File: config.mk
export PLATFORM = ihp-sg13g2
export DESIGN_NAME = spi_flash_sequencer
export DESIGN_NICKNAME = d
export VERILOG_FILES = /design/src/rtl/spi_fl_pkg.sv /design/src/rtl/spi_fl_txn.sv /design/src/rtl/spi_flash_sequencer.sv
export SDC_FILE = /design/constraint.sdc
export NUM_CORES = 1
export LEC_CHECK = 0
export BUFFER_PORTS_ARGS = -buffer_cell sg13g2_buf_2
export CORE_MARGIN = 20
export CORE_UTILIZATION = 40
export DETAILED_ROUTE_END_ITERATION = 12
export MAX_ROUTING_LAYER = Metal4
export PLACE_DENSITY = 0.73
export SLEW_MARGIN = 0
export SYNTH_ARGS = -nofsm -noshare
export SYNTH_HDL_FRONTEND = slang
export SYNTH_SLANG_ARGS = --single-unit
File: constraint.sdc
create_clock -name clk -period 2.5 [get_ports clk]
set_input_delay 0.625 -clock clk [delete_from_list [all_inputs] [get_ports clk]]
set_output_delay 0.625 -clock clk [all_outputs]
set_load 0.05 [all_outputs]
File: src/rtl/spi_fl_pkg.sv
// spi_fl_pkg: op codes, flash command bytes, engine commtypes, state enums and field lookup for the flash sequencer
package spi_fl_pkg;
    typedef enum logic [1:0] {OP_READ = 2'd0, OP_PROGRAM = 2'd1, OP_ERASE = 2'd2, OP_STATUS = 2'd3} op_e;
    localparam logic [7:0] CMD_WREN = 8'h06;
    localparam logic [7:0] CMD_READ = 8'h03;
    localparam logic [7:0] CMD_PP   = 8'h02;
    localparam logic [7:0] CMD_SE   = 8'h20;
    localparam logic [7:0] CMD_RDSR = 8'h05;
    localparam logic [2:0] CT_WREN  = 3'b000;
    localparam logic [2:0] CT_RDSR  = 3'b001;
    localparam logic [2:0] CT_READ  = 3'b010;
    localparam logic [2:0] CT_PP    = 3'b100;
    localparam logic [2:0] CT_SE    = 3'b101;
    typedef enum logic [1:0] {S_IDLE, S_TXN, S_GAP, S_RESP} state_e;
    typedef enum logic [1:0] {T_IDLE, T_ISSUE, T_WAIT} txn_state_e;
    typedef enum logic [2:0] {K_WREN, K_READ, K_PP, K_SE, K_RDSR} kind_e;
    typedef struct packed {
        logic [7:0] command;
        logic [2:0] commtype;
        logic [6:0] nmiso_bits;
    } txn_fmt_t;
    function automatic txn_fmt_t fmt_of(kind_e k);
        return k == K_WREN ? '{CMD_WREN, CT_WREN, 7'd0}
             : k == K_READ ? '{CMD_READ, CT_READ, 7'd32}
             : k == K_PP   ? '{CMD_PP,   CT_PP,   7'd0}
             : k == K_SE   ? '{CMD_SE,   CT_SE,   7'd0}
             :               '{CMD_RDSR, CT_RDSR, 7'd8};
    endfunction
endpackage

File: src/rtl/spi_fl_txn.sv
// spi_fl_txn: one engine transaction -- latch fields on start, hold m_validflag until the engine goes busy, then wait for it to finish
// ports: clk/rst; start + command/commtype/address/data_in/nmiso_bits field set; done pulse and rx_data (valid with done);
//        m_* engine request fields, m_tready/m_data_out from the engine
module spi_fl_txn
    import spi_fl_pkg::*;
(
    input  logic        clk,
    input  logic        rst,
    input  logic        start,
    input  logic [7:0]  command,
    input  logic [2:0]  commtype,
    input  logic [31:0] address,
    input  logic [31:0] data_in,
    input  logic [6:0]  nmiso_bits,
    output logic        done,
    output logic [31:0] rx_data,
    output logic [7:0]  m_command,
    output logic [2:0]  m_commtype,
    output logic [31:0] m_address,
    output logic [31:0] m_data_in,
    output logic [6:0]  m_nmiso_bits,
    output logic [3:0]  m_dummy_cycles,
    output logic        m_validflag,
    input  logic        m_tready,
    input  logic [31:0] m_data_out
);
    txn_state_e state, state_nxt;
    logic load;
    assign done = state == T_WAIT && m_tready;
    assign rx_data = m_data_out;
    assign m_dummy_cycles = '0;
    // a new transaction may be chained on the very cycle the previous one completes;
    // m_validflag has been low throughout WAIT, so the engine still sees a fresh rising edge
    assign load = start && (state == T_IDLE || done);
    always_comb begin
        state_nxt = state;
        state_nxt = load ? T_ISSUE
                  : state == T_ISSUE && !m_tready ? T_WAIT
                  : done ? T_IDLE : state;
    end
    always_ff @(posedge clk) begin
        if (rst) begin
            state        <= T_IDLE;
            m_validflag  <= 1'b0;
            m_command    <= '0;
            m_commtype   <= '0;
            m_address    <= '0;
            m_data_in    <= '0;
            m_nmiso_bits <= '0;
        end else begin
            state       <= state_nxt;
            m_validflag <= state_nxt == T_ISSUE;
            if (load) begin
                m_command    <= command;
                m_commtype   <= commtype;
                m_address    <= address;
                m_data_in    <= data_in;
                m_nmiso_bits <= nmiso_bits;
            end
        end
    end
endmodule

File: src/rtl/spi_flash_sequencer.sv
// spi_flash_sequencer: turns one flash request into the WREN / op / RDSR-poll chain on the spi_master_fl engine
// ports: clk/rst; req_valid/req_ready/req_op/req_addr/req_wdata request side; rsp_valid/rsp_rdata/rsp_err response;
//        busy; m_* engine request fields with m_tready/m_data_out engine status
module spi_flash_sequencer
    import spi_fl_pkg::*;
#(
    parameter int unsigned POLL_MAX = 1024,
    parameter int unsigned POLL_GAP = 16
) (
    input  logic        clk,
    input  logic        rst,
    input  logic        req_valid,
    output logic        req_ready,
    input  logic [1:0]  req_op,
    input  logic [23:0] req_addr,
    input  logic [31:0] req_wdata,
    output logic        rsp_valid,
    output logic [31:0] rsp_rdata,
    output logic        rsp_err,
    output logic        busy,
    output logic [7:0]  m_command,
    output logic [2:0]  m_commtype,
    output logic [31:0] m_address,
    output logic [31:0] m_data_in,
    output logic [6:0]  m_nmiso_bits,
    output logic [3:0]  m_dummy_cycles,
    output logic        m_validflag,
    input  logic        m_tready,
    input  logic [31:0] m_data_out
);
    state_e state, state_nxt;
    kind_e kind, kind_nxt, kind_first;
    op_e op_q;
    logic [23:0] addr_q;
    logic [31:0] wdata_q;
    logic [15:0] poll_cnt;
    logic [7:0] gap_cnt;
    logic accept, start, done, polling, wip;
    logic [31:0] rx_data;
    txn_fmt_t fmt;
    assign req_ready = state == S_IDLE;
    assign busy = state != S_IDLE;
    assign rsp_valid = state == S_RESP;
    assign accept = req_valid && req_ready;
    assign kind_first = op_e'(req_op) == OP_READ ? K_READ : op_e'(req_op) == OP_STATUS ? K_RDSR : K_WREN;
    assign polling = kind == K_RDSR && op_q != OP_STATUS;
    assign wip = rx_data[24];
    assign fmt = fmt_of(kind_nxt);
    always_comb begin
        state_nxt = state;
        kind_nxt = kind;
        start = 1'b0;
        case (state)
            S_IDLE: if (accept) begin
                start = 1'b1;
                kind_nxt = kind_first;
                state_nxt = S_TXN;
            end
            S_TXN: if (done) begin
                if (kind == K_WREN) begin
                    start = 1'b1;
                    kind_nxt = op_q == OP_PROGRAM ? K_PP : K_SE;
                end else begin
                    state_nxt = kind == K_PP || kind == K_SE ? S_GAP
                              : polling && wip && poll_cnt != 16'(POLL_MAX) ? S_GAP : S_RESP;
                end
            end
            S_GAP: if (gap_cnt >= 8'(POLL_GAP)) begin
                start = 1'b1;
                kind_nxt = K_RDSR;
                state_nxt = S_TXN;
            end
            default: state_nxt = S_IDLE;
        endcase
    end
    always_ff @(posedge clk) begin
        if (rst) begin
            state     <= S_IDLE;
            kind      <= K_WREN;
            op_q      <= OP_READ;
            addr_q    <= '0;
            wdata_q   <= '0;
            poll_cnt  <= '0;
            gap_cnt   <= '0;
            rsp_rdata <= '0;
            rsp_err   <= 1'b0;
        end else begin
            state <= state_nxt;
            kind  <= kind_nxt;
            if (accept) begin
                op_q      <= op_e'(req_op);
                addr_q    <= req_addr;
                wdata_q   <= req_wdata;
                poll_cnt  <= '0;
                rsp_rdata <= '0;
                rsp_err   <= 1'b0;
            end
            if (state == S_GAP && start && poll_cnt != 16'hFFFF)
                poll_cnt <= poll_cnt + 16'd1;
            if (state != S_GAP)
                gap_cnt <= '0;
            else if (gap_cnt != 8'hFF)
                gap_cnt <= gap_cnt + 8'd1;
            if (state == S_TXN && state_nxt == S_RESP) begin
                rsp_rdata <= kind == K_READ ? rx_data : kind == K_RDSR && op_q == OP_STATUS ? {24'b0, rx_data[31:24]} : '0;
                rsp_err   <= polling && wip;
            end
        end
    end
    spi_fl_txn u_txn (
        .clk            (clk),
        .rst            (rst),
        .start          (start),
        .command        (fmt.command),
        .commtype       (fmt.commtype),
        .address        (kind_nxt == K_READ || kind_nxt == K_PP || kind_nxt == K_SE ? {8'h00, accept ? req_addr : addr_q} : 32'h0),
        .data_in        (kind_nxt == K_PP ? wdata_q : 32'h0),
        .nmiso_bits     (fmt.nmiso_bits),
        .done           (done),
        .rx_data        (rx_data),
        .m_command      (m_command),
        .m_commtype     (m_commtype),
        .m_address      (m_address),
        .m_data_in      (m_data_in),
        .m_nmiso_bits   (m_nmiso_bits),
        .m_dummy_cycles (m_dummy_cycles),
        .m_validflag    (m_validflag),
        .m_tready       (m_tready),
        .m_data_out     (m_data_out)
    );
endmodule

# Word-level counts from Yosys, hierarchy flattened
# Cells that the tools add are included.
# totals
reg_bits	205
output_inout_bits	123
in_bits	94
# classes
n_eq_ne	22
add_sub_neg	2
order_cmp	1
muxes	38
reduce_logical	25
# ops
op	n
$mux W32	4
$mux W16	6
$mux W24	2
$mux W3	6
$add A16 B1 Y16 const B	1
$ne A16 B11 Y1 const B	1
$ne A16 B16 Y1 const B	1
$mux W2	7
$eq A2 B2 Y1 const B	6
$eq A3 B2 Y1 const B	4
$logic_and A1 B1 Y1	11
$mux W1	9
$pmux W3 S3	1
$add A8 B1 Y8 const B	1
$eq A2 B1 Y1 const B	4
$ge A8 B5 Y1 const B	1
$mux W8	1
$ne A8 B8 Y1 const B	1
$eq A3 B1 Y1 const B	2
$logic_not A2 Y1	3
$logic_not A3 Y1	2
$pmux W2 S3	1
$reduce_bool A2 Y1	3
$logic_or A1 B1 Y1	4
other kinds (5)	6

# Depth between registers and ports, before layout
# Gate-level depths: netlist (run 1).
# logic_depth
depth_word	12
ltp_mapped	10

# Cells and area by module
# From an unflattened synthesis (run 1), not the netlist that was laid out.
# hier_totals
cells_unflattened	1129
area_unflattened_um2	19680.3
# modules_own_cells
module	seq_area_each_um2	cells_each	area_per_inst_um2	n_inst
spi_flash_sequencer	5878.7	716	11521.0	1
spi_fl_txn	4164.0	413	8159.3	1

# Worst setup path after synthesis (run 1)
# OpenSTA, ideal clock, no wires.
# synth_timing
path_type	input to register
start	input port m_tready
end	register u_txn.m_address[22]
cell_stages	9
path_buffers	3
arrival_ns	1.683
path_slack_ns	0.699
path_cell_list	nand3b_1 or4_2 buf_4 a221oi_1 nor2_1 buf_8 buf_2 a22oi_1 inv_1
# synth_via
elab_chain_cells	7
word_cells_on_any_way	13
classes_between	eq/ne: 3; mux: 5; reduce/logical: 5
# synth_lines
item	line_no	text
start: declaration	spi_flash_sequencer.sv:28	input logic m_tready,
$logic_and A1 B1 Y1 (*)	spi_fl_txn.sv:29	assign done = state == T_WAIT && m_tready;
$mux W3	spi_flash_sequencer.sv:59	S_TXN: if (done) begin
$pmux W3 S3	spi_flash_sequencer.sv:53	case (state)
$eq A3 B1 Y1 / $eq A3 B2 Y1 (equally long branches)	spi_flash_sequencer.sv:116	.address (kind_nxt == K_READ || kind_nxt == K_PP || kind_nxt == K_SE ? {8'h00, accept ? req_addr : addr_q} : 3 ...
$logic_or A1 B1 Y1 (2 in a row)	spi_flash_sequencer.sv:116	
$mux W24	spi_flash_sequencer.sv:116	
end signal: assignment	spi_fl_txn.sv:56	m_address <= address;
end: declaration	spi_fl_txn.sv:19	output logic [31:0] m_address,
# Mark *: on every way between the ends. The rest lies on a longest branch, timed or not.
# A chain may end at the register's enable or synchronous reset.

# Final worst setup path (run 1)
# layout_timing
start	input port m_tready
end	register u_txn.m_address[8]
# The elaborated chain is that of the path after synthesis.

==> metrics.txt, run 1 <==
Skew-Pair Late Insertion Delay 370 ps; run status finished, violations left; clock transition at the registers of the reported paths 30 ps; final hold vios 0; multi-input combinational cell area 4982 µm²; Antenna Nets Post-Route 0; PortBufs 195; WS Path Type primary input to register; CTS H-Tree Depth 5; die width 234.7 µm; wire per inst 25.33 µm; initial antenna violation count 0; Leak 1174 nW; GRT Util Overall 10.69%; Critical R2R Launch state[0]; Cell variety after synth 40; 1st-iter DRT viols 286; Clock Skew 9.120 ps; Setup crit start m_tready; final hold slack 282.1 ps; WP data arrival 2210 ps; max-fanout violation count 1; Worst Path Required 2750 ps; Slew @ Worst Pin 632.5 ps; num rows 50; CP max FO 8; worst setup path end u_txn.m_address[8]; Mapped Area 15,160 µm²; final period utilization 78.44%; Die ar. 55,070 µm²; Setup TNS 0 ps; Power Total 7.332 mW; setup repair bufs after CTS 0; largest net degree at the start of global routing 17; relative slew slack 74.77%; final setup vio count 0; Final Instance Area 19,640 µm²; post-place setup slack 216.6 ps; clock sinks 187; Resize count post-CTS 0; Area growth syn-to-layout 29.58%; failing checks fanout limit; DRC Markers 0; core area 36,740 µm²; # diodes 0; WL final 32.55 mm; FF+latch area 9161 µm²; CP Launch Type primary input; fin util 53.46%; Max-Cap Viols 0; crit path capture type register; placed cells 1,231; synth warn 1; vias post-DR 6,821; Peak supply drop 10.54 mV; P per Cell Area 373.3 nW/µm²; Synth Register Bits 187; Fill cells 2,054; Syn Inst Count 845; CTS tree done; dpl cell area 18,110 µm²; worst reg-to-reg path cell count 9; Final min period 1961 ps; vias per inst 5.308; Starting Density 41.26%; RR Endpoint u_txn.m_address[8]; final worst slack 539.0 ps; RSZ-0062 raised after global routing false; Avg Cell Area, Syn 17.94 µm²; TritonCTS buffer count 49; GPL Wtd Cong 0.6894; share of cells above drive strength 1 19.77%; Root Driver buf_8; nets 1,376; Pre-antenna DRT Iters 4; Hold WC Path Type register to register; Fmax 0.5100 GHz; remaining global-route overflow 0; top_reg_cell synth dfrbpq_1; Slew Limit Fails 0; Post-CTS Hold Fix Bufs 0; R2R Setup Slk 630 ps; HPWL Detailed 25.97 mm; Top Ports 217; Bufs on Longest Clock Path 3; die height 234.7 µm; TAP cells 0; final instance count without filler cells 1,285; vias in the first global route 7,222; first-pass GRT wire length 49.33 mm; post-synthesis sequential area ratio 60.44%
[worst min-delay path by stage]
stage / slack (ps) / depth (start not counted) / start / end
floorplan: 270 / 1 / gap_cnt[0] / gap_cnt[0]
global placement: 270 / 2 / u_txn.m_command[1] / u_txn.m_command[1]
detailed placement: 280 / 2 / rsp_rdata[3] / rsp_rdata[3]
CTS: 280 / 2 / rsp_rdata[3] / rsp_rdata[3]
global route: 300 / 2 / rsp_rdata[1] / rsp_rdata[1]
finish: 280 / 2 / rsp_rdata[1] / rsp_rdata[1]
[sequential cells by signal, indices dropped and copies added, names as in the netlist]
register	count
rsp_rdata	32
u_txn.m_data_in	32
wdata_q	32
addr_q	24
u_txn.m_address	24
poll_cnt	16
gap_cnt	8
u_txn.m_command	4
kind	3
u_txn.m_commtype	3
op_q	2
state	2
u_txn.state	2
rsp_err	1
u_txn.m_nmiso_bits	1
u_txn.m_validflag	1
[layout by cell type (no fill, tap or decap), types with 37 or more instances in the layout]
cell	n
a21oi_1	80
nor2_1	61
nand2_1	144
dfrbpq_1	187
buf_1	68
a22oi_1	63
o21ai_1	40
inv_1	37
tiehi	187
buf_2	195
[power breakdown]
part | switching (mW) | total [mW] | internal, mW
clock network | 0.917 | 2.82 | 1.90
registers | 0.0221 | 4.16 | 4.14
logic | 0.247 | 0.349 | 0.101
total | 1.19 | 7.33 | 6.14
[metal layers]
metal	track usage, %	up-vias	routed length, µm
Metal1	-	3682	-
Metal2	18.37	3044	16850
Metal3	12.87	95	15080
Metal4	0.2152	0	625
Metal5	-	-	0
[critical path, cell delays in order]
cell	delay [ps]
buf_2	80
nand3b_1	170
nor4_2	290
a221oi_1	240
a221oi_1	220
buf_1	230
buf_1	210
a22oi_1	100
inv_1	40
[logic make-up after synthesis]
logic type | after synthesis | share of synthesized area (%)
DFF | 187 | 60.44
and+or+nand+nor | 312 | 17.32
buffers and inverters | 117 | 6.608
AOI/OAI and AO/OA | 223 | 15.13
other | 2 | 0.09577
xor gates and xnor gates | 3 | 0.2873
muxes | 1 | 0.1197
[Yosys cell counts (2+ instances only)]
master,instances,area (µm²)
dfrbpq_1,187,9161
nand2_1,144,1045
a21oi_1,80,725.8
a22oi_1,63,683.5
buf_1,61,442.7
nor2_1,61,442.7
o21ai_1,40,362.9
a21o_1,33,419.1
and2_1,32,290.3
inv_1,32,174.2
buf_2,10,90.72
nor3_1,10,90.72
and4_1,9,130.6
nand2b_1,8,72.58
a221oi_1,7,101.6
nand3_1,7,63.50
nand4_1,7,76.20
buf_4,6,87.09
nand3b_1,6,76.20
nor4_1,6,65.32
and3_1,5,63.50
buf_8,4,94.35
nor2b_1,3,27.22
or2_1,3,27.22
xor2_1,3,43.55
buf_16,2,90.72
or2_2,2,21.77
or3_1,2,25.40
[final cells by class]
cell class,count,area share (%)
Timing Repair Buffer,264,11.59
Multi-Input combinational cell,539,25.36
Sequential cell,187,46.64
Tie cell,208,7.685
Clock inverter,5,0.1386
Inverter,33,0.9237
Clock buffer,49,7.658
Power figures use the tool's default switching activity.
==> inputs of run 2 (changes only) <==
ABC_AREA = 1   (was default)
PLACE_DENSITY = 0.76   (was 0.73)
clock period = 1.6 ns   (was 2.5 ns; I/O delays follow)
==> run 2 against run 1 <==
  * Synthesized cell count is 9.6% higher
  * The flow finishes with violations (fanout limit, setup timing)
  * Highest routed layer unchanged
  * Critical path type is now register to register
  * Global-route usage is 0.056 points lower
  * Worst setup slack worse by 560 ps
  * Power rose by 60%
  * Sequential share of layout area down 3.0 points
  * Clock skew up 0.70 ps
==> metrics.txt, run 2 <==
1st-iter DRT viols 402 (+41%); post-synthesis sequential area ratio 60.41% (about the same); Fmax 0.6164 GHz; # diodes 0 (unchanged); vias post-DR 7,287 (+6.8%); wire per inst 22.35 µm (-12%); CTS H-Tree Depth 5 (unchanged); most common cell after layout, fill and taps aside buf_2; Peak supply drop 19.19 mV (+82%); Yosys top cell by area dfrbpq_1; Synth Register Bits 187 (unchanged); nets 1,552 (+13%); synth warn 1 (unchanged); num rows 50 (unchanged); die height 234.7 µm (about the same); Clock Skew 9.821 ps (+0.7011 ps); initial antenna violation count 0 (unchanged); top_reg_cell synth dfrbpq_1; core area 36,740 µm² (unchanged); dominant cells by area after synthesis dfrbpq_1, nand2_1, a21oi_1; CP max FO 5 (-3); Antenna Nets Post-Route 0 (unchanged); worst hold start m_data_out[10]; Leak 1109 nW (-5.6%); placed cells 1,391 (+13%); Power Total 11.72 mW (+60%); switching pwr 1.967 mW (+66%); Top Ports 217 (unchanged); Critical R2R Launch poll_cnt[0]; final hold slack 206.8 ps (-75.28 ps); HPWL Detailed 25.96 mm (about the same); largest registers rsp_rdata x32, u_txn.m_data_in x32, wdata_q x32; clock network power share 37.8% (-0.7 points); crit path capture type register; relative slew slack 90.61% (+16 points); Root Driver buf_8; Crit path top cell by count nor3_2; sequential share of power 56.1% (-0.7 points); final instance count without filler cells 1,462 (+14%); largest net degree at the start of global routing 17 (unchanged); Logic pwr share 6.1% (+1.3 points); Skew-Pair Late Insertion Delay 370 ps (about the same); Setup crit start poll_cnt[0]; run status finished, violations left; Slew Limit Fails 0 (unchanged); final worst slack -22.33 ps (-561.4 ps); Mapped Area 15,160 µm² (about the same); die width 234.7 µm (about the same); vias in the first global route 7,692 (+6.5%); RSZ-0062 raised after global routing true; Syn Inst Count 926 (+9.6%); max-fanout violation count 1 (unchanged); internal power 9.757 mW (+59%); PortBufs 195 (unchanged); post-place setup slack -164.0 ps (-380.6 ps); Cell variety after synth 28 (-30%); GPL Wtd Cong 0.6759 (-2.0%); final period utilization 101.4%; TritonCTS buffer count 49 (unchanged); CP max-delay cell dfrbpq_2; failing checks fanout limit, setup timing; Hold WC Path Type primary input to register; WP data arrival 1860 ps (-350 ps); top-count cell post-synth dfrbpq_1; Avg Cell Area, Syn 16.38 µm² (-8.7%); DRC Markers 0 (unchanged); CP Launch Type register; clock sinks 187 (unchanged); Post-synth top cells dfrbpq_1, nand2_1, a21oi_1; Post-CTS Hold Fix Bufs 0 (unchanged); Yosys top cell area share 60.41% (about the same); Slew @ Worst Pin 235.5 ps (-397.1 ps); GRT Util Overall 10.63% (-0.056 points); Bufs on Longest Clock Path 3 (unchanged); WS Path Type register to register; vias per inst 4.984 (-6.1%); first-pass GRT wire length 49.74 mm (+0.85%); Critical Path, Cell by Cell nand2_2 > nor3_2 > nand4_1 > nor3_2 > nand4_1 > nor3_2 > nand3_1 > nand2_2 > buf_8 > nand3_1 > a21oi_1; WL final 32.67 mm (+0.38%); CTS tree done; Pre-antenna DRT Iters 6 (+2); clock transition at the registers of the reported paths 30 ps (about the same); dpl cell area 19,180 µm² (+5.9%); final hold vios 0 (unchanged); share of cells above drive strength 1 22.37% (+2.6 points); final setup vio count 1 (+1); Final min period 1622 ps; fin util 57.16% (+3.7 points); Area growth syn-to-layout 38.49%; Sw Share 16.77% (+0.59 points); Die ar. 55,090 µm² (about the same); Worst Path Required 1830 ps (-920 ps); worst stage delay on the critical path 200 ps (-90 ps); TAP cells 0 (unchanged); Max-Cap Viols 0 (unchanged); Final Instance Area 21,000 µm² (+6.9%); Starting Density 41.27% (about the same); Setup TNS -22.33 ps (-22.33 ps); most frequent cells in the layout buf_2, tiehi, dfrbpq_1; remaining global-route overflow 0 (unchanged); CP Buf/Inv Count 1 (-3); P per Cell Area 558.3 nW/µm² (+50%); critical path's top delay family simple AND/OR/NAND/NOR gates
## run 2: cell count changes in the layout (fill, tap and decap cells not counted), moves of 28 or more
cell,delta
o21ai_1,+38
a21oi_1,+36
inv_1,+61
a21o_1,-32
and2_1,-28
nand3_1,+53
buf_1,+43
a22oi_1,-29
## run 2: cells by family (layout without fill, tap and decap cells)
group                     Yosys count  count (layout)  synth area share [%]
AOI/OAI and AO/OA                 232             232                 14.34
xor gates and xnor gates            9               9                0.8615
buffers and inverters             181             511                 7.682
DFF                               187             187                 60.41
other                               2             208               0.09572
and+or+nand+nor                   315             315                 16.61
## run 2: timing repair
| action | 4_1_cts | 5_1_grt |
|---|---|---|
| endpoints found under the setup margin | 26 | 93 |
| setup buffers | 1 | 15 |
| pin swaps | 4 | 18 |
| resized for setup | 6 | 28 |
## run 2: layout make-up
type	instances	area, µm²
fillers	1988	15740
flip-flops and latches	187	9170
multi-input cells	556	4893
repair buffers	356	3333
clock buffers	50	1511
tie cells	208	1510
inverters	100	557.0
clock inverters	5	27.22
## run 2: final timing paths
path / cells after the start / slack, ps / endpoint
setup / recovery: 11 / -20 / poll_cnt[2]
hold / removal: 3 / 210 / rsp_rdata[10]
hold reg to reg: 2 / 290 / wdata_q[2]
setup reg to reg: 11 / -20 / poll_cnt[2]
## run 2: routing by layer
| metal | GRT usage [%] | vias up | routed length [µm] | share of wire, % |
|---|---|---|---|---|
| Metal5 | - | - | 0 | 0 |
| Metal4 | 0.06377 | 0 | 520 | 1.6 |
| Metal3 | 12.14 | 111 | 14030 | 43 |
| Metal2 | 19.27 | 3144 | 18120 | 55 |
| Metal1 | - | 4032 | - | - |
## run 2: worst reg2reg max path, delay by kind of cell (launching register included)
family,cells,stage delay (ps)
AO/OA/AOI/OAI,1,100
buffers and inverters,1,100
flip-flops,1,200
AND/OR/NAND/NOR,9,1090
## run 2: power groups by stage
stage | sequential (mW) | combinational [mW] | clock (mW)
after floorplan | 6.68 | 0.353 | 0
after global placement | 6.63 | 0.673 | 0
after detailed placement | 6.64 | 0.684 | 0
after CTS | 6.58 | 0.689 | 4.50
after global routing | 6.59 | 0.790 | 4.72
final | 6.58 | 0.716 | 4.43
==> inputs of run 3 (changes only) <==
PLACE_DENSITY = 0.73   (was 0.76)
SYNTH_HIERARCHICAL = 1   (was default)
==> run 3 against run 2 <==
  * The run now ends clean
  * Register-to-register slack gained 60 ps
  * Sequential cell count grew 18
  * Clock skew shrank 2.4 ps
  * Area after synthesis grew 33%
  * Critical path type unchanged
  * Highest routed layer unchanged
==> metrics.txt, run 3 <==
run status finished, final reports clean; Metal4 Wirelength 755 µm (+45%); GPL Wtd Cong 0.7221 (+6.8%); num rows 58 (+16%); Slew Limit Fails 0 (unchanged); Clock Skew 7.417 ps (-2.403 ps); core area 49,040 µm² (+33%); initial antenna violation count 0 (unchanged); Root Driver buf_8; die width 264.2 µm (+13%); dominant cells by area after synthesis dfrbpq_1, nand2_1, nand2b_2; Syn Inst Count 1,295 (+40%); Starting Density 40.99% (-0.28 points); vias post-DR 9,375 (+29%); Die ar. 69,790 µm² (+27%); Antenna Nets Post-Route 0 (unchanged); Post-synth top cells dfrbpq_1, nand2_1, inv_1; DRC Markers 0 (unchanged); Bufs on Longest Clock Path 3 (unchanged); PortBufs 212 (+8.7%); Fmax 0.6403 GHz (+3.9%); main combinational cell family by area after synthesis simple AND/OR/NAND/NOR gates; R2R Setup Slk 40 ps (+60 ps); clock sinks 205 (+9.6%); Pre-antenna DRT Iters 4 (-2); CP Launch Type register; WS Path Type register to register; TAP cells 0 (unchanged); post-synthesis sequential area ratio 49.96% (-10 points); top-count cell post-synth dfrbpq_1; first-pass GRT wire length 64.89 mm (+30%); max-fanout violation count 0 (-1); CTS tree done; clock transition at the registers of the reported paths 30 ps (about the same); CP max FO 8 (+3); Worst Path Required 1770 ps (-60 ps); Setup TNS 0 ps (+22.33 ps); multiplexer area fraction after synthesis 0% (unchanged); wire per inst 22.66 µm (+1.4%); fin util 54.43% (-2.7 points); share of cells above drive strength 1 31.38% (+9.0 points); WP data arrival 1730 ps (-130 ps); Metal3 Wirelength 18.44 mm (+31%); Cell variety after synth 32 (+14%); compound-cell area share of the yosys netlist 7.851% (-6.5 points); final setup vio count 0 (-1); GRT Util Overall 10.81% (+0.18 points); RSZ-0062 raised after global routing true; Area growth syn-to-layout 32.78%; P per Cell Area 517.3 nW/µm² (-7.3%); # diodes 0 (unchanged); remaining global-route overflow 0 (unchanged); dpl cell area 24,520 µm² (+28%); crit path capture type register; Top Ports 217 (unchanged); final period utilization 97.61% (-3.8 points); post-synthesis xor/xnor area fraction 0.6498% (-0.21 points); Skew-Pair Late Insertion Delay 300 ps (-70 ps); Hold WC Path Type register to register; 1st-iter DRT viols 367 (-8.7%); CTS H-Tree Depth 2 (-3); most common cell after layout, fill and taps aside buf_2; Yosys top cell area share 49.96% (-10 points); Post-CTS Hold Fix Bufs 0 (unchanged); Peak supply drop 7.164 mV (-63%); Leak 1570 nW (+42%); placed cells 1,820 (+31%); Synth Register Bits 205 (+9.6%); HPWL Detailed 33.86 mm (+30%); Metal2 wire length 23.27 mm (+28%); Avg Cell Area, Syn 15.52 µm² (-5.2%); Yosys top cell by area dfrbpq_1; relative slew slack 89.36% (-1.3 points); top_reg_cell synth dfrbpq_1; nets 1,967 (+27%); Mapped Area 20,100 µm² (+33%); final hold vios 0 (unchanged); final instance count without filler cells 1,874 (+28%); vias in the first global route 9,782 (+27%); most frequent cells in the layout buf_2, tiehi, dfrbpq_1; Final Instance Area 26,690 µm² (+27%); Slew @ Worst Pin 266.9 ps (+31.41 ps); Final min period 1562 ps (-60.61 ps); WL final 42.47 mm (+30%); TritonCTS buffer count 31 (-37%); Max-Cap Viols 0 (unchanged); synth warn 4 (+3); largest net degree at the start of global routing 9 (-8); die height 264.2 µm (+13%); vias per inst 5.003 (+0.37%); simple-gate share of the synthesized area 30.22% (+14 points)
==> run 3: changes by cell type after synthesis, moves of 11 or more <==
| cell | delta |
|---|---|
| a21oi_1 | -22 |
| a22oi_1 | -26 |
| buf_1 | +11 |
| buf_2 | +23 |
| dfrbpq_1 | +18 |
| inv_1 | +53 |
| nand2_1 | +20 |
| nand2b_1 | +32 |
| nand2b_2 | +80 |
| nand3_1 | -23 |
| nand4_1 | +84 |
| nor2_1 | +34 |
| nor2b_2 | +80 |
| o21ai_1 | -11 |
==> run 3: worst paths after layout <==
path / startpoint / to / cells past startpoint
worst max-delay path: poll_cnt[3] / poll_cnt[4] / 11
worst min-delay path: gap_cnt[2] / gap_cnt[2] / 1
worst max register to register: poll_cnt[3] / poll_cnt[4] / 11
worst min register to register: gap_cnt[2] / gap_cnt[2] / 1
==> run 3: cell type report <==
type                    count  area (µm²)
tie cells                 226        1640
flip-flops and latches    205       10060
repair buffers            452        4650
inverters                 154       880.0
fillers                  2732       22350
clock buffers              34        1412
multi-input cells         803        8054
==> run 3: metrics by stage <==
step	hold WS [ps]	power [mW]	worst slack (ps)
finish	283.8	13.81	38.28
global route	258.0	14.26	-119.5
CTS	252.4	13.83	17.44
detailed placement	277.6	9.501	-313.9
global placement	278.2	9.465	-285.5
floorplan	259.9	8.954	-64.64
==> run 3: repair_timing <==
item | 4_1_cts | 5_1_grt
gates resized for setup | 7 | 120
pin swaps | 2 | 28
endpoints found under the setup margin | 75 | 117
setup buffers | 1 | 29
==> run 3: kinds of logic after synthesis <==
kind of cell,count (synthesis)
flip-flops,205
AO/OA/AOI/OAI,172
XOR/XNOR,9
buffers and inverters,283
other,4
AND/OR/NAND/NOR,622
==> run 3: routing by layer <==
metal	global-route usage [%]	part of all wire, %	vias up
Metal1	-	-	5189
Metal2	19.37	55	4058
Metal5	-	0	-
Metal3	12.46	43	128
Metal4	0.1556	1.8	0
==> run 3: where the power goes <==
group	internal, mW	switching, mW	total (mW)
Clock	2.80	1.49	4.29
Combinational	0.942	1.12	2.07
Sequential	7.36	0.0895	7.45
Total	11.1	2.70	13.8
==> run 3: worst max-delay path, cell delays in order (launching register included) <==
cell      delay [ps]
dfrbpq_1         210
inv_2             50
nor3_2            90
nand4_1          170
nor3_2           120
nand4_1          180
nor3_2           120
nand3_1          140
nand2_2           90
buf_8            100
nand3_1           80
a21oi_1           90
